`src/rtl/adder_issuer_pkg.sv`:
```
// rtl/adder_issuer_pkg.sv - shared state type, default widths and pointer helper for adder_issuer
package adder_issuer_pkg;

  typedef enum logic [1:0] {
    RUN   = 2'd0,
    DRAIN = 2'd1,
    CLEAR = 2'd2
  } state_e;

  localparam int A_W_DEF = 4;
  localparam int C_W_DEF = 7;

  function automatic int ptr_w(input int depth);
    return (depth > 1) ? $clog2(depth) : 1;
  endfunction

endpackage

```
`src/rtl/adder_issuer_fifo.sv`:
```
// rtl/adder_issuer_fifo.sv - in-order result FIFO with registered storage and synchronous clear
module adder_issuer_fifo
  import adder_issuer_pkg::*;
#(
  parameter int W     = C_W_DEF,
  parameter int DEPTH = 4,
  localparam int PW   = ptr_w(DEPTH)
) (
  input  logic          clk,
  input  logic          reset,
  input  logic          clear,
  input  logic          push,
  input  logic [W-1:0]  push_data,
  input  logic          pop,
  output logic [W-1:0]  head,
  output logic          full,
  output logic          empty,
  output logic [PW:0]   count
);

  localparam int CNTW = PW + 1;

  logic [W-1:0]    mem_q [DEPTH];
  logic [PW-1:0]   wr_q, rd_q;
  logic [CNTW-1:0] cnt_q;
  logic            do_push, do_pop;

  assign empty   = (cnt_q == '0);
  assign full    = (cnt_q == CNTW'(DEPTH));
  assign count   = cnt_q;
  assign head    = mem_q[rd_q];
  assign do_pop  = pop && !empty;
  // A push into a full FIFO is only legal when the head leaves on the same edge.
  assign do_push = push && (!full || do_pop);

  always_ff @(posedge clk) begin
    if (!reset) begin
      for (int i = 0; i < DEPTH; i++) mem_q[i] <= '0;
      wr_q  <= '0;
      rd_q  <= '0;
      cnt_q <= '0;
    end else if (clear) begin
      wr_q  <= '0;
      rd_q  <= '0;
      cnt_q <= '0;
    end else begin
      if (do_push) begin
        mem_q[wr_q] <= push_data;
        wr_q        <= wr_q + PW'(1);
      end
      if (do_pop) rd_q <= rd_q + PW'(1);
      case ({do_push, do_pop})
        2'b10:   cnt_q <= cnt_q + CNTW'(1);
        2'b01:   cnt_q <= cnt_q - CNTW'(1);
        default: cnt_q <= cnt_q;
      endcase
    end
  end

endmodule

```
`src/rtl/adder_issuer.sv`:
```
// rtl/adder_issuer.sv - credit-based issuer feeding an adder and returning results in order
// Optional result checking (err, err_cnt) is enabled by defining ADDER_ISSUER_CHECK_EN.
module adder_issuer
  import adder_issuer_pkg::*;
#(
  parameter int A_W     = A_W_DEF,
  parameter int C_W     = C_W_DEF,
  parameter int LATENCY = 1,
  parameter int DEPTH   = 4
) (
  input  logic           clk,
  input  logic           reset,
  input  logic           flush,
  input  logic           in_valid,
  output logic           in_ready,
  input  logic [A_W-1:0] in_a,
  input  logic [A_W-1:0] in_b,
  output logic [A_W-1:0] add_a,
  output logic [A_W-1:0] add_b,
  output logic           add_valid,
  input  logic [C_W-1:0] add_c,
  output logic           res_valid,
  input  logic           res_ready,
  output logic [C_W-1:0] res_c,
  output logic           busy
`ifdef ADDER_ISSUER_CHECK_EN
  ,
  output logic           err,
  output logic [7:0]     err_cnt
`endif
);

  localparam int PW  = ptr_w(DEPTH);
  localparam int CRW = PW + 1;

  state_e             state_q, state_d;
  logic [CRW-1:0]     credits_q, credits_d;
  logic               rdy_en_q;
  logic               issue_q;
  logic [A_W-1:0]     a_q, b_q;
  logic [LATENCY-1:0] pipe_q;
  logic               accept, capture, pop, pipe_busy, clear;
  logic               fifo_full, fifo_empty;
  logic [PW:0]        fifo_count;

  // rdy_en_q keeps in_ready low for the first cycle out of reset.
  assign in_ready  = rdy_en_q && (state_q == RUN) && (credits_q != '0);
  assign accept    = in_valid && in_ready;
  assign capture   = pipe_q[LATENCY-1];
  assign pop       = res_valid && res_ready;
  assign pipe_busy = issue_q || (|pipe_q);
  assign clear     = (state_q == CLEAR);
  assign add_valid = issue_q;
  assign add_a     = a_q;
  assign add_b     = b_q;
  assign res_valid = !fifo_empty;
  assign busy      = pipe_busy || (fifo_count != '0) || (state_q != RUN);

  always_comb begin
    state_d = state_q;
    case (state_q)
      RUN:     if (flush) state_d = DRAIN;
      DRAIN:   if (!pipe_busy) state_d = CLEAR;
      CLEAR:   state_d = RUN;
      default: state_d = RUN;
    endcase
  end

  always_comb begin
    credits_d = credits_q;
    if (clear) begin
      credits_d = CRW'(DEPTH);
    end else begin
      case ({accept, pop})
        2'b10:   credits_d = credits_q - CRW'(1);
        2'b01:   credits_d = credits_q + CRW'(1);
        default: credits_d = credits_q;
      endcase
    end
  end

  always_ff @(posedge clk) begin
    if (!reset) begin
      state_q   <= RUN;
      credits_q <= CRW'(DEPTH);
      rdy_en_q  <= 1'b0;
      issue_q   <= 1'b0;
      a_q       <= '0;
      b_q       <= '0;
      pipe_q    <= '0;
    end else begin
      state_q   <= state_d;
      credits_q <= credits_d;
      rdy_en_q  <= 1'b1;
      issue_q   <= accept;
      if (accept) begin
        a_q <= in_a;
        b_q <= in_b;
      end
      pipe_q <= (pipe_q << 1) | LATENCY'(issue_q);
    end
  end

  adder_issuer_fifo #(
    .W     (C_W),
    .DEPTH (DEPTH)
  ) u_fifo (
    .clk       (clk),
    .reset     (reset),
    .clear     (clear),
    .push      (capture),
    .push_data (add_c),
    .pop       (pop),
    .head      (res_c),
    .full      (fifo_full),
    .empty     (fifo_empty),
    .count     (fifo_count)
  );

`ifdef ADDER_ISSUER_CHECK_EN
  logic [A_W-1:0] op_a_q [LATENCY];
  logic [A_W-1:0] op_b_q [LATENCY];
  logic           err_q;
  logic [7:0]     err_cnt_q;
  logic [C_W-1:0] exp_c;

  assign exp_c   = C_W'(op_a_q[LATENCY-1]) + C_W'(op_b_q[LATENCY-1]);
  assign err     = err_q;
  assign err_cnt = err_cnt_q;

  always_ff @(posedge clk) begin
    if (!reset) begin
      for (int i = 0; i < LATENCY; i++) begin
        op_a_q[i] <= '0;
        op_b_q[i] <= '0;
      end
      err_q     <= 1'b0;
      err_cnt_q <= '0;
    end else begin
      op_a_q[0] <= a_q;
      op_b_q[0] <= b_q;
      for (int i = 1; i < LATENCY; i++) begin
        op_a_q[i] <= op_a_q[i-1];
        op_b_q[i] <= op_b_q[i-1];
      end
      if (capture && (add_c != exp_c)) begin
        err_q <= 1'b1;
        if (err_cnt_q != 8'hFF) err_cnt_q <= err_cnt_q + 8'd1;
      end
    end
  end
`endif

  a_credit_range: assert property (@(posedge clk) disable iff (!reset)
    credits_q <= CRW'(DEPTH));
  a_credit_sum: assert property (@(posedge clk) disable iff (!reset)
    ($countones({issue_q, pipe_q}) + int'(credits_q) + int'(fifo_count)) == DEPTH);
  a_no_overflow: assert property (@(posedge clk) disable iff (!reset)
    !(capture && fifo_full && !pop));

endmodule

```
`config.mk`:
```
export PLATFORM = ihp-sg13g2
export DESIGN_NAME = adder_issuer
export DESIGN_NICKNAME = d
export VERILOG_FILES = /design/src/rtl/adder_issuer_pkg.sv /design/src/rtl/adder_issuer_fifo.sv /design/src/rtl/adder_issuer.sv
export SDC_FILE = /design/constraint.sdc
export NUM_CORES = 1
export LEC_CHECK = 0
export BUFFER_PORTS_ARGS = -buffer_cell sg13g2_buf_1
export CORE_MARGIN = 35
export CORE_UTILIZATION = 40
export DETAILED_ROUTE_END_ITERATION = 10
export GPL_TIMING_DRIVEN = 0
export HOLD_SLACK_MARGIN = 0.02
export PLACE_DENSITY = 0.64
export SYNTH_ARGS = -nofsm -noshare
export SYNTH_HDL_FRONTEND = slang
export SYNTH_HIERARCHICAL = 1
export SYNTH_SLANG_ARGS = --single-unit
```
`constraint.sdc`:
```
create_clock -name clk -period 2 [get_ports clk]
set_input_delay 0.2 -clock clk [delete_from_list [all_inputs] [get_ports clk]]
set_output_delay 0.2 -clock clk [all_outputs]
set_load 0.005 [all_outputs]
```
Word-level counts from Yosys, hierarchy flattened
Memory sizes are Yosys's and may differ from the RTL's. A register that Yosys moved wholly into a read port is not among the register bits.
Index checks and enable logic that the tools add are counted.
{"block": "word_totals", "reg_bits": 23, "latch_bits": 0, "mem_bits_rw": 28, "romBits": 0, "out_inout_bits": 19, "elab_cells": 65, "n_memories": 1}
{"block": "classes", "n_addsub": 6, "multipliers": 0, "n_div": 0, "magnitude_cmp": 0, "n_eq_ne": 9, "n_shift": 0, "muxes": 16, "bitwise_logic": 1, "n_reduce_logical": 22}
{"memory": "u_fifo.mem_q", "words": 4, "word_bits": 7, "rd": 1, "rd_ports_with_merged_regs": 1, "wr": 4, "line_no": "adder_issuer_fifo.sv:23", "text": "logic [W-1:0] mem_q [DEPTH];"}
{"cell": "3-bit case mux with 2 select lines", "n": 2}
{"cell": "2-bit 2-to-1 mux", "n": 5}
{"cell": "1-bit 2-to-1 mux", "n": 7}
{"cell": "7-bit 2-to-1 mux", "n": 1}
{"cell": "7-bit OR reduction", "n": 1}
{"cell": "3-bit by 1-bit adder with 3-bit output, second input constant", "n": 2}
{"cell": "2-bit by 1-bit equality test with 1-bit output, second input constant", "n": 3}
{"cell": "2-bit equality test, second input constant", "n": 3}
{"cell": "1-bit logical AND", "n": 6}
{"cell": "2-bit nonzero test", "n": 3}
{"cell": "3-bit nonzero test", "n": 2}
{"cell": "3-bit by 1-bit subtractor with 3-bit output, second input constant", "n": 2}
{"cell": "2-bit by 1-bit adder with 2-bit output, second input constant", "n": 2}
{"cell": "1-bit logical OR", "n": 4}
{"cell": "2-bit != test, second input constant", "n": 2}
{"cell": "2-bit case mux with 2 select lines", "n": 1}
{"cell": "3-bit equality test, second input constant", "n": 1}
{"cell": "3-bit zero test", "n": 1}
{"cell": "1-bit zero test", "n": 2}
{"cell": "2-bit zero test", "n": 1}
{"cell": "2-bit AND reduction", "n": 1}
{"cell": "2-bit OR reduction", "n": 1}
{"cell": "1-bit inverter", "n": 1}

Depth between registers and ports, before layout
Gate-level depths: netlist of the first run.
{"block": "logic_depth", "ltp_word": 12, "ltp_mapped": 8}

Cells and area by module
The synthesis of the first run kept the hierarchy.
{"module": "adder_issuer_fifo", "instances": 1, "cells_each": 182, "area_per_inst_um2": 3543.5, "seq_area_each_um2": 1812.6}
{"module": "adder_issuer", "instances": 1, "cells_each": 78, "area_per_inst_um2": 1417.0, "seq_area_each_um2": 783.8}

Worst setup path before layout of the first run
No wires, ideal clock.
{"block": "synth_path", "kind": "reg2reg", "from": "reg u_fifo.cnt_q[1], in the netlist u_fifo/count[1]", "to": "mem u_fifo/mem_q[2][2] (netlist bit)", "t_arrival_ns": 1.262, "required_time_ns": 1.878, "setup_slack_ns": 0.616, "stages_incl_launch_ff": 9, "n_path_buf": 2, "synth_period_minus_slack_ns": 1.384, "cell_sequence": "dfrbpq_1 > buf_8 > nor3_1 > nor2b_2 > nand2b_1 > o21ai_1 > or4_2 > buf_4 > mux2_1"}
{"element": "start: declaration", "line_no": "adder_issuer_fifo.sv:25", "text": "logic [CNTW-1:0] cnt_q;"}
{"element": "start signal: assignment", "line_no": "adder_issuer_fifo.sv:53", "text": "2'b10: cnt_q <= cnt_q + CNTW'(1);"}
{"element": "start signal: assignment", "line_no": "adder_issuer_fifo.sv:54", "text": "2'b01: cnt_q <= cnt_q - CNTW'(1);"}
{"element": "start signal: assignment", "line_no": "adder_issuer_fifo.sv:55", "text": "default: cnt_q <= cnt_q;"}
{"element": "end: declaration", "line_no": "adder_issuer_fifo.sv:23"}

==> metrics.txt, run 1 <==
# TYPE chip_impl_metric gauge
chip_impl_metric{name="drv_fanout",unit=""} 0
chip_impl_metric{name="dpl_worst_slack",unit="ns"} 0.06649
chip_impl_metric{name="dp_cells",unit=""} 363
chip_impl_metric{name="diodes",unit=""} 0
chip_impl_metric{name="detailroute.via_count",unit=""} 2105
chip_impl_info{name="cts_tree",value="done"} 1
chip_impl_metric{name="layout_setup_ws",unit="ns"} 0.1472
chip_impl_metric{name="wl_per_cell",unit="um"} 25.23
chip_impl_metric{name="worstPathArrival",unit="ns"} 1.96
chip_impl_info{name="crit_type",value="reg2reg"} 1
chip_impl_metric{name="num_io_pins",unit=""} 39
chip_impl_info{name="min-delay-path-class",value="in2reg"} 1
chip_impl_info{name="crit_path_start_kind",value="flip-flop"} 1
chip_impl_info{name="run_status",value="completed"} 1
chip_impl_metric{name="synth_area_per_cell",unit="um^2"} 19.12
chip_impl_metric{name="cts_max_path_buffers",unit=""} 2
chip_impl_metric{name="cts.sinks",unit=""} 53
chip_impl_metric{name="setup_violations",unit=""} 0
chip_impl_metric{name="rrSetupSlack",unit="ns"} 0.15
chip_impl_metric{name="slew-limit-headroom",unit=""} 0.8444
chip_impl_metric{name="layout_area_growth_over_synthesis",unit="%"} 18.76
chip_impl_metric{name="totalWireLength",unit="mm"} 9.487
chip_impl_metric{name="nets_finish",unit=""} 395
chip_impl_metric{name="place.port_buffers",unit=""} 38
chip_impl_metric{name="htreeDepth",unit=""} 3
chip_impl_info{name="cp_endpoint_kind",value="flip-flop"} 1
chip_impl_metric{name="via_per_inst",unit=""} 5.598
chip_impl_metric{name="hold_viol",unit=""} 0
chip_impl_metric{name="first_global_vias",unit=""} 2322
chip_impl_metric{name="timing.clock.skew",unit="ns"} 0.009602
chip_impl_metric{name="rows",unit=""} 28
chip_impl_metric{name="dp_hpwl",unit="mm"} 7.352
chip_impl_metric{name="track_usage",unit=""} 0.04009
chip_impl_metric{name="max_cap_violations",unit=""} 0
chip_impl_metric{name="timing.final.crit_share",unit=""} 0.9264
chip_impl_metric{name="synthCells",unit=""} 259
chip_impl_metric{name="cellLeakagePower",unit="nW"} 383.6
chip_impl_metric{name="finalPower",unit="mW"} 1.987
chip_impl_metric{name="die-height",unit="um"} 181.3
chip_impl_metric{name="mappedNetlistArea",unit="um^2"} 4951
chip_impl_metric{name="floorplan.die_area",unit="um^2"} 32860
chip_impl_metric{name="first_iter_violations",unit=""} 117
chip_impl_metric{name="taps",unit=""} 0
chip_impl_metric{name="largest_net_degree_at_the_start_of_global_routing",unit=""} 9
chip_impl_metric{name="globalRoutemetal4Util",unit=""} 0
chip_impl_metric{name="path_clk_slew",unit="ns"} 0.05
chip_impl_metric{name="worst-endpoint-required",unit="ns"} 2.11
chip_impl_info{name="cts-root-buf",value="sg13g2_buf_4"} 1
chip_impl_metric{name="grt_first_pass_wirelength",unit="mm"} 14.99
chip_impl_metric{name="groute.layer.metal3.usage",unit=""} 0.06762
chip_impl_metric{name="highest_ir_drop_seen_on_vdd",unit="mV"} 6.679
chip_impl_metric{name="clock.fmax",unit="MHz"} 539.7
chip_impl_metric{name="global_route.usage.metal2",unit=""} 0.09549
chip_impl_info{name="grt_setup_unrepaired",value="no"} 1
chip_impl_metric{name="critical_path_peak_fanout",unit=""} 8
chip_impl_metric{name="drive_gt1_frac",unit=""} 0.1011
chip_impl_metric{name="ys_warn_count",unit=""} 4
chip_impl_metric{name="overflow",unit=""} 0
chip_impl_metric{name="drt_first_pass_iters",unit=""} 4
chip_impl_metric{name="place_congestion",unit=""} 0.4895
chip_impl_metric{name="powerDensity",unit="nW/um^2"} 338.0
chip_impl_metric{name="floorplan.initialDensity",unit=""} 0.4219
chip_impl_metric{name="slew_at_the_pin_closest_to_its_max_slew_limit",unit="ns"} 0.3902
chip_impl_metric{name="die_x",unit="um"} 181.3
chip_impl_metric{name="cts_inserted_buffers",unit=""} 9
chip_impl_metric{name="core-area",unit="um^2"} 11740
chip_impl_metric{name="setup_tns",unit="ns"} 0
chip_impl_metric{name="drt_drc_violations_left",unit=""} 0
chip_impl_metric{name="antenna_violating_nets_post_route",unit=""} 0
chip_impl_metric{name="antenna_found_initial",unit=""} 0
chip_impl_info{name="grt_most_used_layer",value="Metal2"} 1
chip_impl_metric{name="layout_min_cycle_time",unit="ns"} 1.853
chip_impl_metric{name="report.final.slew_viol_count",unit=""} 0
chip_impl_metric{name="clk_latency",unit="ns"} 0.24
chip_impl_metric{name="non_filler_instances",unit=""} 376
## through the flow
stage | hold slack (ns) | util | area, um^2
2_1_floorplan | 0.2322 | - | 5322
3_3_place_gp | 0.2786 | 0.4770 | 5597
3_5_place_dp | 0.2928 | 0.4862 | 5706
4_1_cts | 0.1082 | 0.4988 | 5853
5_1_grt | 0.1157 | 0.5011 | 5880
6_report | 0.1253 | 0.5011 | 5880
## routing by layer
metal	vias up	part of all wire	wire length (um)
Metal5	-	0	0
Metal4	0	0.0050	47
Metal3	15	0.47	4463
Metal2	949	0.52	4976
Metal1	1141	-	-
## report_power, final
part	internal, mW	total, mW	switching, mW
clock network	0.170	0.397	0.226
logic	0.0573	0.124	0.0663
registers	1.46	1.47	0.0118
## worst max-delay path: stages, from the launching register on
cell and delay, ns:
sg13g2_dfrbpq_1 0.19, sg13g2_buf_8 0.08, sg13g2_buf_1 0.13, sg13g2_nor3_1 0.26
sg13g2_nor2b_2 0.10, sg13g2_buf_1 0.17, sg13g2_nand2b_1 0.14, sg13g2_nor2_2 0.14
sg13g2_buf_2 0.13, sg13g2_buf_1 0.19, sg13g2_o21ai_1 0.11, sg13g2_a21oi_1 0.09
## state kept, by name, summed over array words and instances (netlist names), named ones only
register and cells:
u_fifo/wr_q 2, u_fifo/rd_q 2, capture 1, rdy_en_q 1, add_a 4, u_fifo/mem_q 28
credits_q 3, u_fifo/count 3, add_valid 1, state_q 2, add_b 4
## final timing paths
path | cells past startpoint | endpoint | start
min | 3 | add_a[2] | in_a[2]
max reg2reg | 11 | u_fifo/mem_q[1][6] | u_fifo/count[1]
max | 11 | u_fifo/mem_q[1][6] | u_fifo/count[1]
min reg2reg | 1 | capture | add_valid
## repair_timing
action	4_1_cts	5_1_grt
setup buffers	0	1
hold buffers	0	0
resized for setup	0	1
setup endpoints to repair	0	15
## cells in the final DEF, fill, tap and decap left out, types with 5 or more instances in the layout
cell / n
sg13g2_o21ai_1: 17
sg13g2_nand2b_1: 12
sg13g2_mux4_1: 7
sg13g2_mux2_2: 8
sg13g2_and2_1: 17
sg13g2_buf_4: 11
sg13g2_mux2_1: 10
sg13g2_a21oi_1: 25
sg13g2_nand2_1: 14
sg13g2_nor2_1: 13
sg13g2_tiehi: 53
sg13g2_inv_1: 10
sg13g2_nand4_1: 14
sg13g2_buf_1: 61
sg13g2_nor2b_1: 5
sg13g2_nand3_1: 7
sg13g2_dfrbpq_1: 53
## layout make-up
| cell class | instances | area (um^2) |
|---|---|---|
| buffer | 17 | 199.6 |
| inverter | 8 | 45.36 |
| tie | 53 | 384.7 |
| fill | 706 | 5855 |
| clock inverter | 3 | 16.33 |
| clock buffer | 9 | 130.6 |
| sequential | 53 | 2596 |
| multi-input combinational | 179 | 2099 |
| timing repair buffer | 54 | 408.2 |
Power figures use the tool's default switching activity.
==> run 2, diff against run 1 <==
CORE_UTILIZATION = 52   (was 40)
PLACE_DENSITY = 0.82   (was 0.64)
SETUP_SLACK_MARGIN = 0.2   (was default)
clock period = 1.5 ns   (was 2 ns; I/O delays follow)
==> run 2 against run 1 <==
Wire length rose by 6.9%. Combinational power rose by 40%. Sequential power rose by 33%. Die area fell by 15%. Cell area rose by 6.8%. Fmax rose by 32%. Clock power rose by 41%. First-iteration DRC count rose by 12%. Via count rose by 6.3%. Critical endpoint is now u_fifo/mem_q[0][1].
==> metrics.txt, run 2 (synthesis results as in run 1) <==
# TYPE chip_impl_metric gauge
chip_impl_info{name="run_status",value="completed"} 1
chip_impl_metric{name="via_per_inst",unit=""} 5.567
chip_impl_metric{name="antenna_violating_nets_post_route",unit=""} 0
chip_impl_metric{name="non_filler_instances",unit=""} 402
chip_impl_metric{name="dp_cells",unit=""} 363
chip_impl_metric{name="floorplan.initialDensity",unit=""} 0.5377
chip_impl_metric{name="report.final.slew_viol_count",unit=""} 0
chip_impl_metric{name="critical_path_peak_fanout",unit=""} 7
chip_impl_metric{name="first_iter_violations",unit=""} 131
chip_impl_metric{name="grt_first_pass_wirelength",unit="mm"} 15.82
chip_impl_metric{name="clock.fmax",unit="MHz"} 712.9
chip_impl_metric{name="totalWireLength",unit="mm"} 10.14
chip_impl_metric{name="slew_at_the_pin_closest_to_its_max_slew_limit",unit="ns"} 0.2457
chip_impl_metric{name="drv_fanout",unit=""} 0
chip_impl_metric{name="timing.final.crit_share",unit=""} 0.9351
chip_impl_metric{name="path_clk_slew",unit="ns"} 0.05
chip_impl_info{name="min-delay-path-class",value="in2reg"} 1
chip_impl_metric{name="rows",unit=""} 25
chip_impl_info{name="mostFrequentLayoutCell",value="sg13g2_buf_1"} 1
chip_impl_metric{name="slew-limit-headroom",unit=""} 0.9020
chip_impl_metric{name="cts_inserted_buffers",unit=""} 9
chip_impl_metric{name="setup_violations",unit=""} 0
chip_impl_info{name="layout.cells.most_common_list",value="73 x sg13g2_buf_1, 53 x sg13g2_tiehi, 47 x sg13g2_dfrbpq_1"} 1
chip_impl_metric{name="worstPathArrival",unit="ns"} 1.52
chip_impl_metric{name="drt_first_pass_iters",unit=""} 4
chip_impl_metric{name="clk_latency",unit="ns"} 0.23
chip_impl_metric{name="largest_register_ffs",unit=""} 28
chip_impl_metric{name="hold_viol",unit=""} 0
chip_impl_metric{name="placed_cell_area",unit="um^2"} 5728
chip_impl_metric{name="layout_min_cycle_time",unit="ns"} 1.403
chip_impl_metric{name="nets_finish",unit=""} 417
chip_impl_metric{name="die_x",unit="um"} 167.6
chip_impl_metric{name="place.port_buffers",unit=""} 38
chip_impl_info{name="cts_tree",value="done"} 1
chip_impl_info{name="cts-root-buf",value="sg13g2_buf_4"} 1
chip_impl_metric{name="finish.utilization",unit=""} 0.6822
chip_impl_metric{name="setup_tns",unit="ns"} 0
chip_impl_metric{name="cellLeakagePower",unit="nW"} 219.6
chip_impl_metric{name="first_global_vias",unit=""} 2295
chip_impl_metric{name="wl_metal3",unit="mm"} 4.336
chip_impl_metric{name="layout_area_growth_over_synthesis",unit="%"} 26.86
chip_impl_metric{name="cts.sinks",unit=""} 53
chip_impl_metric{name="num_io_pins",unit=""} 39
chip_impl_metric{name="dp_hpwl",unit="mm"} 7.525
chip_impl_metric{name="cts_max_path_buffers",unit=""} 2
chip_impl_metric{name="htreeDepth",unit=""} 3
chip_impl_metric{name="finalPower",unit="mW"} 2.691
chip_impl_metric{name="overflow",unit=""} 0
chip_impl_metric{name="antenna_found_initial",unit=""} 0
chip_impl_metric{name="max_cap_violations",unit=""} 0
chip_impl_metric{name="wl_metal4",unit="um"} 342
chip_impl_metric{name="highest_ir_drop_seen_on_vdd",unit="mV"} 4.162
chip_impl_metric{name="drt_drc_violations_left",unit=""} 0
chip_impl_info{name="max_flop_register",value="u_fifo/mem_q"} 1
chip_impl_info{name="cp_endpoint_kind",value="flip-flop"} 1
chip_impl_metric{name="routedLengthmetal2",unit="mm"} 5.466
chip_impl_info{name="crit_type",value="reg2reg"} 1
chip_impl_metric{name="worst-endpoint-required",unit="ns"} 1.61
chip_impl_info{name="crit_path_start_kind",value="flip-flop"} 1
chip_impl_metric{name="taps",unit=""} 0
chip_impl_metric{name="hold_buffers",unit=""} 0
chip_impl_metric{name="finalInstanceArea",unit="um^2"} 6281
chip_impl_metric{name="largest_net_degree_at_the_start_of_global_routing",unit=""} 9
chip_impl_metric{name="detailroute.via_count",unit=""} 2238
chip_impl_metric{name="diodes",unit=""} 0
chip_impl_metric{name="timing.clock.skew",unit="ns"} 0.005164
chip_impl_metric{name="track_usage",unit=""} 0.04915
chip_impl_metric{name="place_congestion",unit=""} 0.5194
chip_impl_metric{name="die-height",unit="um"} 167.6
chip_impl_metric{name="core-area",unit="um^2"} 9208
chip_impl_metric{name="powerDensity",unit="nW/um^2"} 428.4
chip_impl_metric{name="floorplan.die_area",unit="um^2"} 28080
chip_impl_metric{name="drive_gt1_frac",unit=""} 0.1592
chip_impl_info{name="grt_setup_unrepaired",value="yes"} 1
chip_impl_metric{name="filler_cell_count",unit=""} 430
chip_impl_metric{name="wl_per_cell",unit="um"} 25.23
run 2: layer usage:
metal / track usage / share of wire / up-vias
Metal5: 0 / 0 / -
Metal3: 0.07386 / 0.43 / 57
Metal2: 0.1284 / 0.54 / 991
Metal1: - / - / 1190
Metal4: 0 / 0.034 / 0
run 2: critical path, cell delays in order (launching register included):
cell and delay [ns]:
sg13g2_dfrbpq_2 0.20, sg13g2_buf_8 0.07, sg13g2_buf_16 0.06, sg13g2_buf_1 0.14, sg13g2_or2_2 0.14, sg13g2_o21ai_1 0.09, sg13g2_buf_1 0.10, sg13g2_nor4_2 0.15
sg13g2_buf_8 0.14, sg13g2_mux2_2 0.18
run 2: worst paths after layout:
kind                                 startpoint                 end  slack, ns  depth (start not counted)
worst max-delay path            u_fifo/count[1]  u_fifo/mem_q[0][1]        0.1                          9
worst min-delay path                    in_b[2]            add_b[2]       0.08                          3
worst max register to register  u_fifo/count[1]  u_fifo/mem_q[0][1]        0.1                          9
worst min register to register        add_valid             capture       0.30                          1
run 2: what timing repair did:
action,CTS,global route
setup buffers,16,7
setup endpoints to repair,47,41
resized for setup,24,14
hold endpoints to repair,0,0
pin swaps,7,16
run 2: where the power goes:
| part | total [mW] | switching [mW] | internal (mW) |
|---|---|---|---|
| combinational | 0.173 | 0.0918 | 0.0811 |
| clock | 0.559 | 0.302 | 0.257 |
| sequential | 1.96 | 0.0164 | 1.94 |
run 2: cell type report:
class / count / area, um^2 / area share
clock inverter: 3 / 16.33 / 0.002600
clock buffer: 13 / 159.7 / 0.02542
sequential: 53 / 2607 / 0.4151
buffer: 17 / 221.4 / 0.03524
multi-input combinational: 179 / 2132 / 0.3394
inverter: 8 / 45.36 / 0.007221
tie: 53 / 384.7 / 0.06124
timing repair buffer: 76 / 714.9 / 0.1138
run 2: metrics by stage:
step                      setup slack (ns)  hold WS (ns)
after floorplan                     0.1803        0.1822
after global placement             -0.1101        0.2708
after detailed placement           -0.4095        0.2864
after CTS                           0.1476       0.06714
after global routing               0.03018       0.05429
final                              0.09730       0.07925
==> run 3, diff against run 2 <==
BUFFER_PORTS_ARGS = -buffer_cell sg13g2_buf_2   (was -buffer_cell sg13g2_buf_1)
PLACE_DENSITY = 0.85   (was 0.82)
==> run 3 against run 2 <==
First-iteration DRC count up 2.3%. Final cell count up 0.75%. Core utilization up 1.2 points. Clock-buffer cell count unchanged. Sequential cell count unchanged. Register-to-register slack worse by 0.02 ns. Combinational power up 6%. Cell area up 1.8%. Worst hold slack worse by 0.0071 ns. Clock power up 5.2%. Sequential share of layout area down 0.76 points.
==> metrics.txt, run 3 (synthesis results as in run 1) <==
# TYPE chip_impl_metric gauge
chip_impl_info{name="holdCritStartpoint",value="in_a[3]"} 1
chip_impl_metric{name="clk_latency",unit="ns"} 0.24
chip_impl_metric{name="powerDensity",unit="nW/um^2"} 426.6
chip_impl_info{name="run_status",value="completed"} 1
chip_impl_metric{name="totalWireLength",unit="mm"} 10.52
chip_impl_metric{name="htreeDepth",unit=""} 3
chip_impl_metric{name="antenna_violating_nets_post_route",unit=""} 0
chip_impl_metric{name="first_global_vias",unit=""} 2311
chip_impl_metric{name="drt_drc_violations_left",unit=""} 0
chip_impl_metric{name="taps",unit=""} 0
chip_impl_metric{name="num_io_pins",unit=""} 39
chip_impl_metric{name="cts_inserted_buffers",unit=""} 9
chip_impl_info{name="cts-root-buf",value="sg13g2_buf_4"} 1
chip_impl_metric{name="highest_ir_drop_seen_on_vdd",unit="mV"} 3.810
chip_impl_metric{name="multiInputGateArea",unit="um^2"} 2112
chip_impl_metric{name="timing.final.crit_share",unit=""} 0.9454
chip_impl_metric{name="worst-endpoint-required",unit="ns"} 1.62
chip_impl_metric{name="final-seq-area",unit="um^2"} 2605
chip_impl_metric{name="place_congestion",unit=""} 0.4903
chip_impl_info{name="r2r_start",value="u_fifo/count[1]"} 1
chip_impl_metric{name="cellLeakagePower",unit="nW"} 218.1
chip_impl_metric{name="diodes",unit=""} 0
chip_impl_metric{name="dp_hpwl",unit="mm"} 7.444
chip_impl_metric{name="place.port_buffers",unit=""} 38
chip_impl_metric{name="drive_gt1_frac",unit=""} 0.2494
chip_impl_metric{name="timing.critical_path.slowest_cell_delay",unit="ns"} 0.20
chip_impl_metric{name="nets_finish",unit=""} 420
chip_impl_metric{name="max_cap_violations",unit=""} 0
chip_impl_metric{name="floorplan.initialDensity",unit=""} 0.5377
chip_impl_metric{name="wl_per_cell",unit="um"} 25.99
chip_impl_metric{name="slew_at_the_pin_closest_to_its_max_slew_limit",unit="ns"} 0.2466
chip_impl_metric{name="die-height",unit="um"} 167.6
chip_impl_metric{name="first_iter_violations",unit=""} 134
chip_impl_info{name="worst_path_max_delay_cell",value="sg13g2_dfrbpq_2"} 1
chip_impl_metric{name="core-area",unit="um^2"} 9208
chip_impl_metric{name="layout_setup_ws",unit="ns"} 0.08187
chip_impl_info{name="worst_setup_path_startpoint",value="u_fifo/count[1]"} 1
chip_impl_metric{name="drv_fanout",unit=""} 0
chip_impl_metric{name="drt_first_pass_iters",unit=""} 4
chip_impl_info{name="min-delay-path-class",value="in2reg"} 1
chip_impl_metric{name="slew-limit-headroom",unit=""} 0.9017
chip_impl_info{name="cts_tree",value="done"} 1
chip_impl_metric{name="clock.fmax",unit="MHz"} 705.2
chip_impl_metric{name="track_usage",unit=""} 0.04808
chip_impl_metric{name="worstPathArrival",unit="ns"} 1.54
chip_impl_metric{name="antenna_found_initial",unit=""} 0
chip_impl_metric{name="setup_violations",unit=""} 0
chip_impl_metric{name="critical_path_peak_fanout",unit=""} 3
chip_impl_metric{name="floorplan.die_area",unit="um^2"} 28080
chip_impl_info{name="critical_path.cell_chain",value="buf_8, buf_16, nor3_2, nor2b_2, buf_8, nand2b_2, o21ai_1, buf_2, nor4_2, buf_2, mux2_2"} 1
chip_impl_metric{name="dpl_worst_slack",unit="ns"} -0.3967
chip_impl_info{name="mostFrequentLayoutCell",value="sg13g2_tiehi"} 1
chip_impl_metric{name="path_clk_slew",unit="ns"} 0.06
chip_impl_metric{name="detailroute.via_count",unit=""} 2309
chip_impl_info{name="grt_setup_unrepaired",value="yes"} 1
chip_impl_metric{name="layout_area_growth_over_synthesis",unit="%"} 29.13
chip_impl_metric{name="layout_min_cycle_time",unit="ns"} 1.418
chip_impl_info{name="crit_type",value="reg2reg"} 1
chip_impl_metric{name="routedLengthmetal2",unit="mm"} 6.062
chip_impl_info{name="max_flop_register",value="u_fifo/mem_q"} 1
chip_impl_metric{name="via_per_inst",unit=""} 5.701
chip_impl_metric{name="cts_max_path_buffers",unit=""} 2
chip_impl_metric{name="die_x",unit="um"} 167.6
chip_impl_info{name="layout.cells.most_common_list",value="53 x sg13g2_tiehi, 48 x sg13g2_dfrbpq_1, 48 x sg13g2_buf_2"} 1
chip_impl_metric{name="timing.clock.skew",unit="ns"} 0.008706
chip_impl_metric{name="grt_first_pass_wirelength",unit="mm"} 15.44
chip_impl_metric{name="largest_register_ffs",unit=""} 28
chip_impl_metric{name="wl_metal3",unit="mm"} 4.144
chip_impl_metric{name="report.final.slew_viol_count",unit=""} 0
chip_impl_metric{name="cts.sinks",unit=""} 53
chip_impl_metric{name="hold_viol",unit=""} 0
chip_impl_metric{name="wl_metal4",unit="um"} 301
chip_impl_metric{name="largest_net_degree_at_the_start_of_global_routing",unit=""} 9
chip_impl_metric{name="overflow",unit=""} 0
chip_impl_info{name="cp_endpoint_kind",value="flip-flop"} 1
chip_impl_metric{name="filler_cell_count",unit=""} 420
chip_impl_metric{name="rows",unit=""} 25
chip_impl_metric{name="setup_tns",unit="ns"} 0
chip_impl_info{name="crit_path_start_kind",value="flip-flop"} 1
-- run 3: area by class of cell --
class / instances / area share
inverters: 8 / 0.007378
plain buffers: 17 / 0.03689
clock inverters: 3 / 0.002554
repair buffers: 79 / 0.1302
tie cells: 53 / 0.06016
flip-flops and latches: 53 / 0.4075
clock buffers: 13 / 0.02497
multi-input cells: 179 / 0.3303
-- run 3: metrics by stage --
step | instances | hold WS, ns | total power [mW] | utilization | cell area [um^2]
after floorplan | 310 | 0.1822 | 2.085 | - | 5343
after detailed placement | 363 | 0.2898 | 2.158 | 0.6296 | 5797
after CTS | 395 | 0.03384 | 2.725 | 0.6755 | 6220
after global routing | 405 | 0.04482 | 2.806 | 0.6944 | 6394
final | 405 | 0.07213 | 2.727 | 0.6944 | 6394
after global placement | 348 | 0.2745 | 2.146 | 0.6177 | 5688
-- run 3: where the power goes --
group,internal (mW),total [mW],switching [mW]
clock network,0.258,0.588,0.330
logic,0.0909,0.183,0.0918
registers,1.94,1.96,0.0164
total,2.29,2.73,0.439
-- run 3: repair_timing --
action | CTS | global route
hold buffers | 0 | 1
gates resized for setup | 22 | 14
pin swaps | 6 | 18
gates cloned | 0 | 0
setup endpoints to repair | 47 | 41
setup buffers | 16 | 9
hold endpoints to repair | 0 | 1
-- run 3: worst max-delay path, delay by kind of cell, from the launching register on --
family	cells	cell delay (ns)
AO/OA/AOI/OAI	1	0.15
buffers and inverters	5	0.48
flip-flops	1	0.20
multiplexers	1	0.15
AND/OR/NAND/NOR	4	0.33
-- run 3: layer usage --
metal	GRT usage	vias to the layer above	share of wire
Metal1	-	1192	-
Metal2	0.1284	1052	0.58
Metal3	0.06968	61	0.39
Metal4	0.0004653	4	0.029
Metal5	0	-	0.0015
-- run 3: worst paths after layout --
path | cells past startpoint | endpoint | slack [ns]
max reg2reg | 11 | u_fifo/mem_q[0][3] | 0.08
max | 11 | u_fifo/mem_q[0][3] | 0.08
min | 3 | add_a[3] | 0.07
min reg2reg | 1 | capture | 0.31
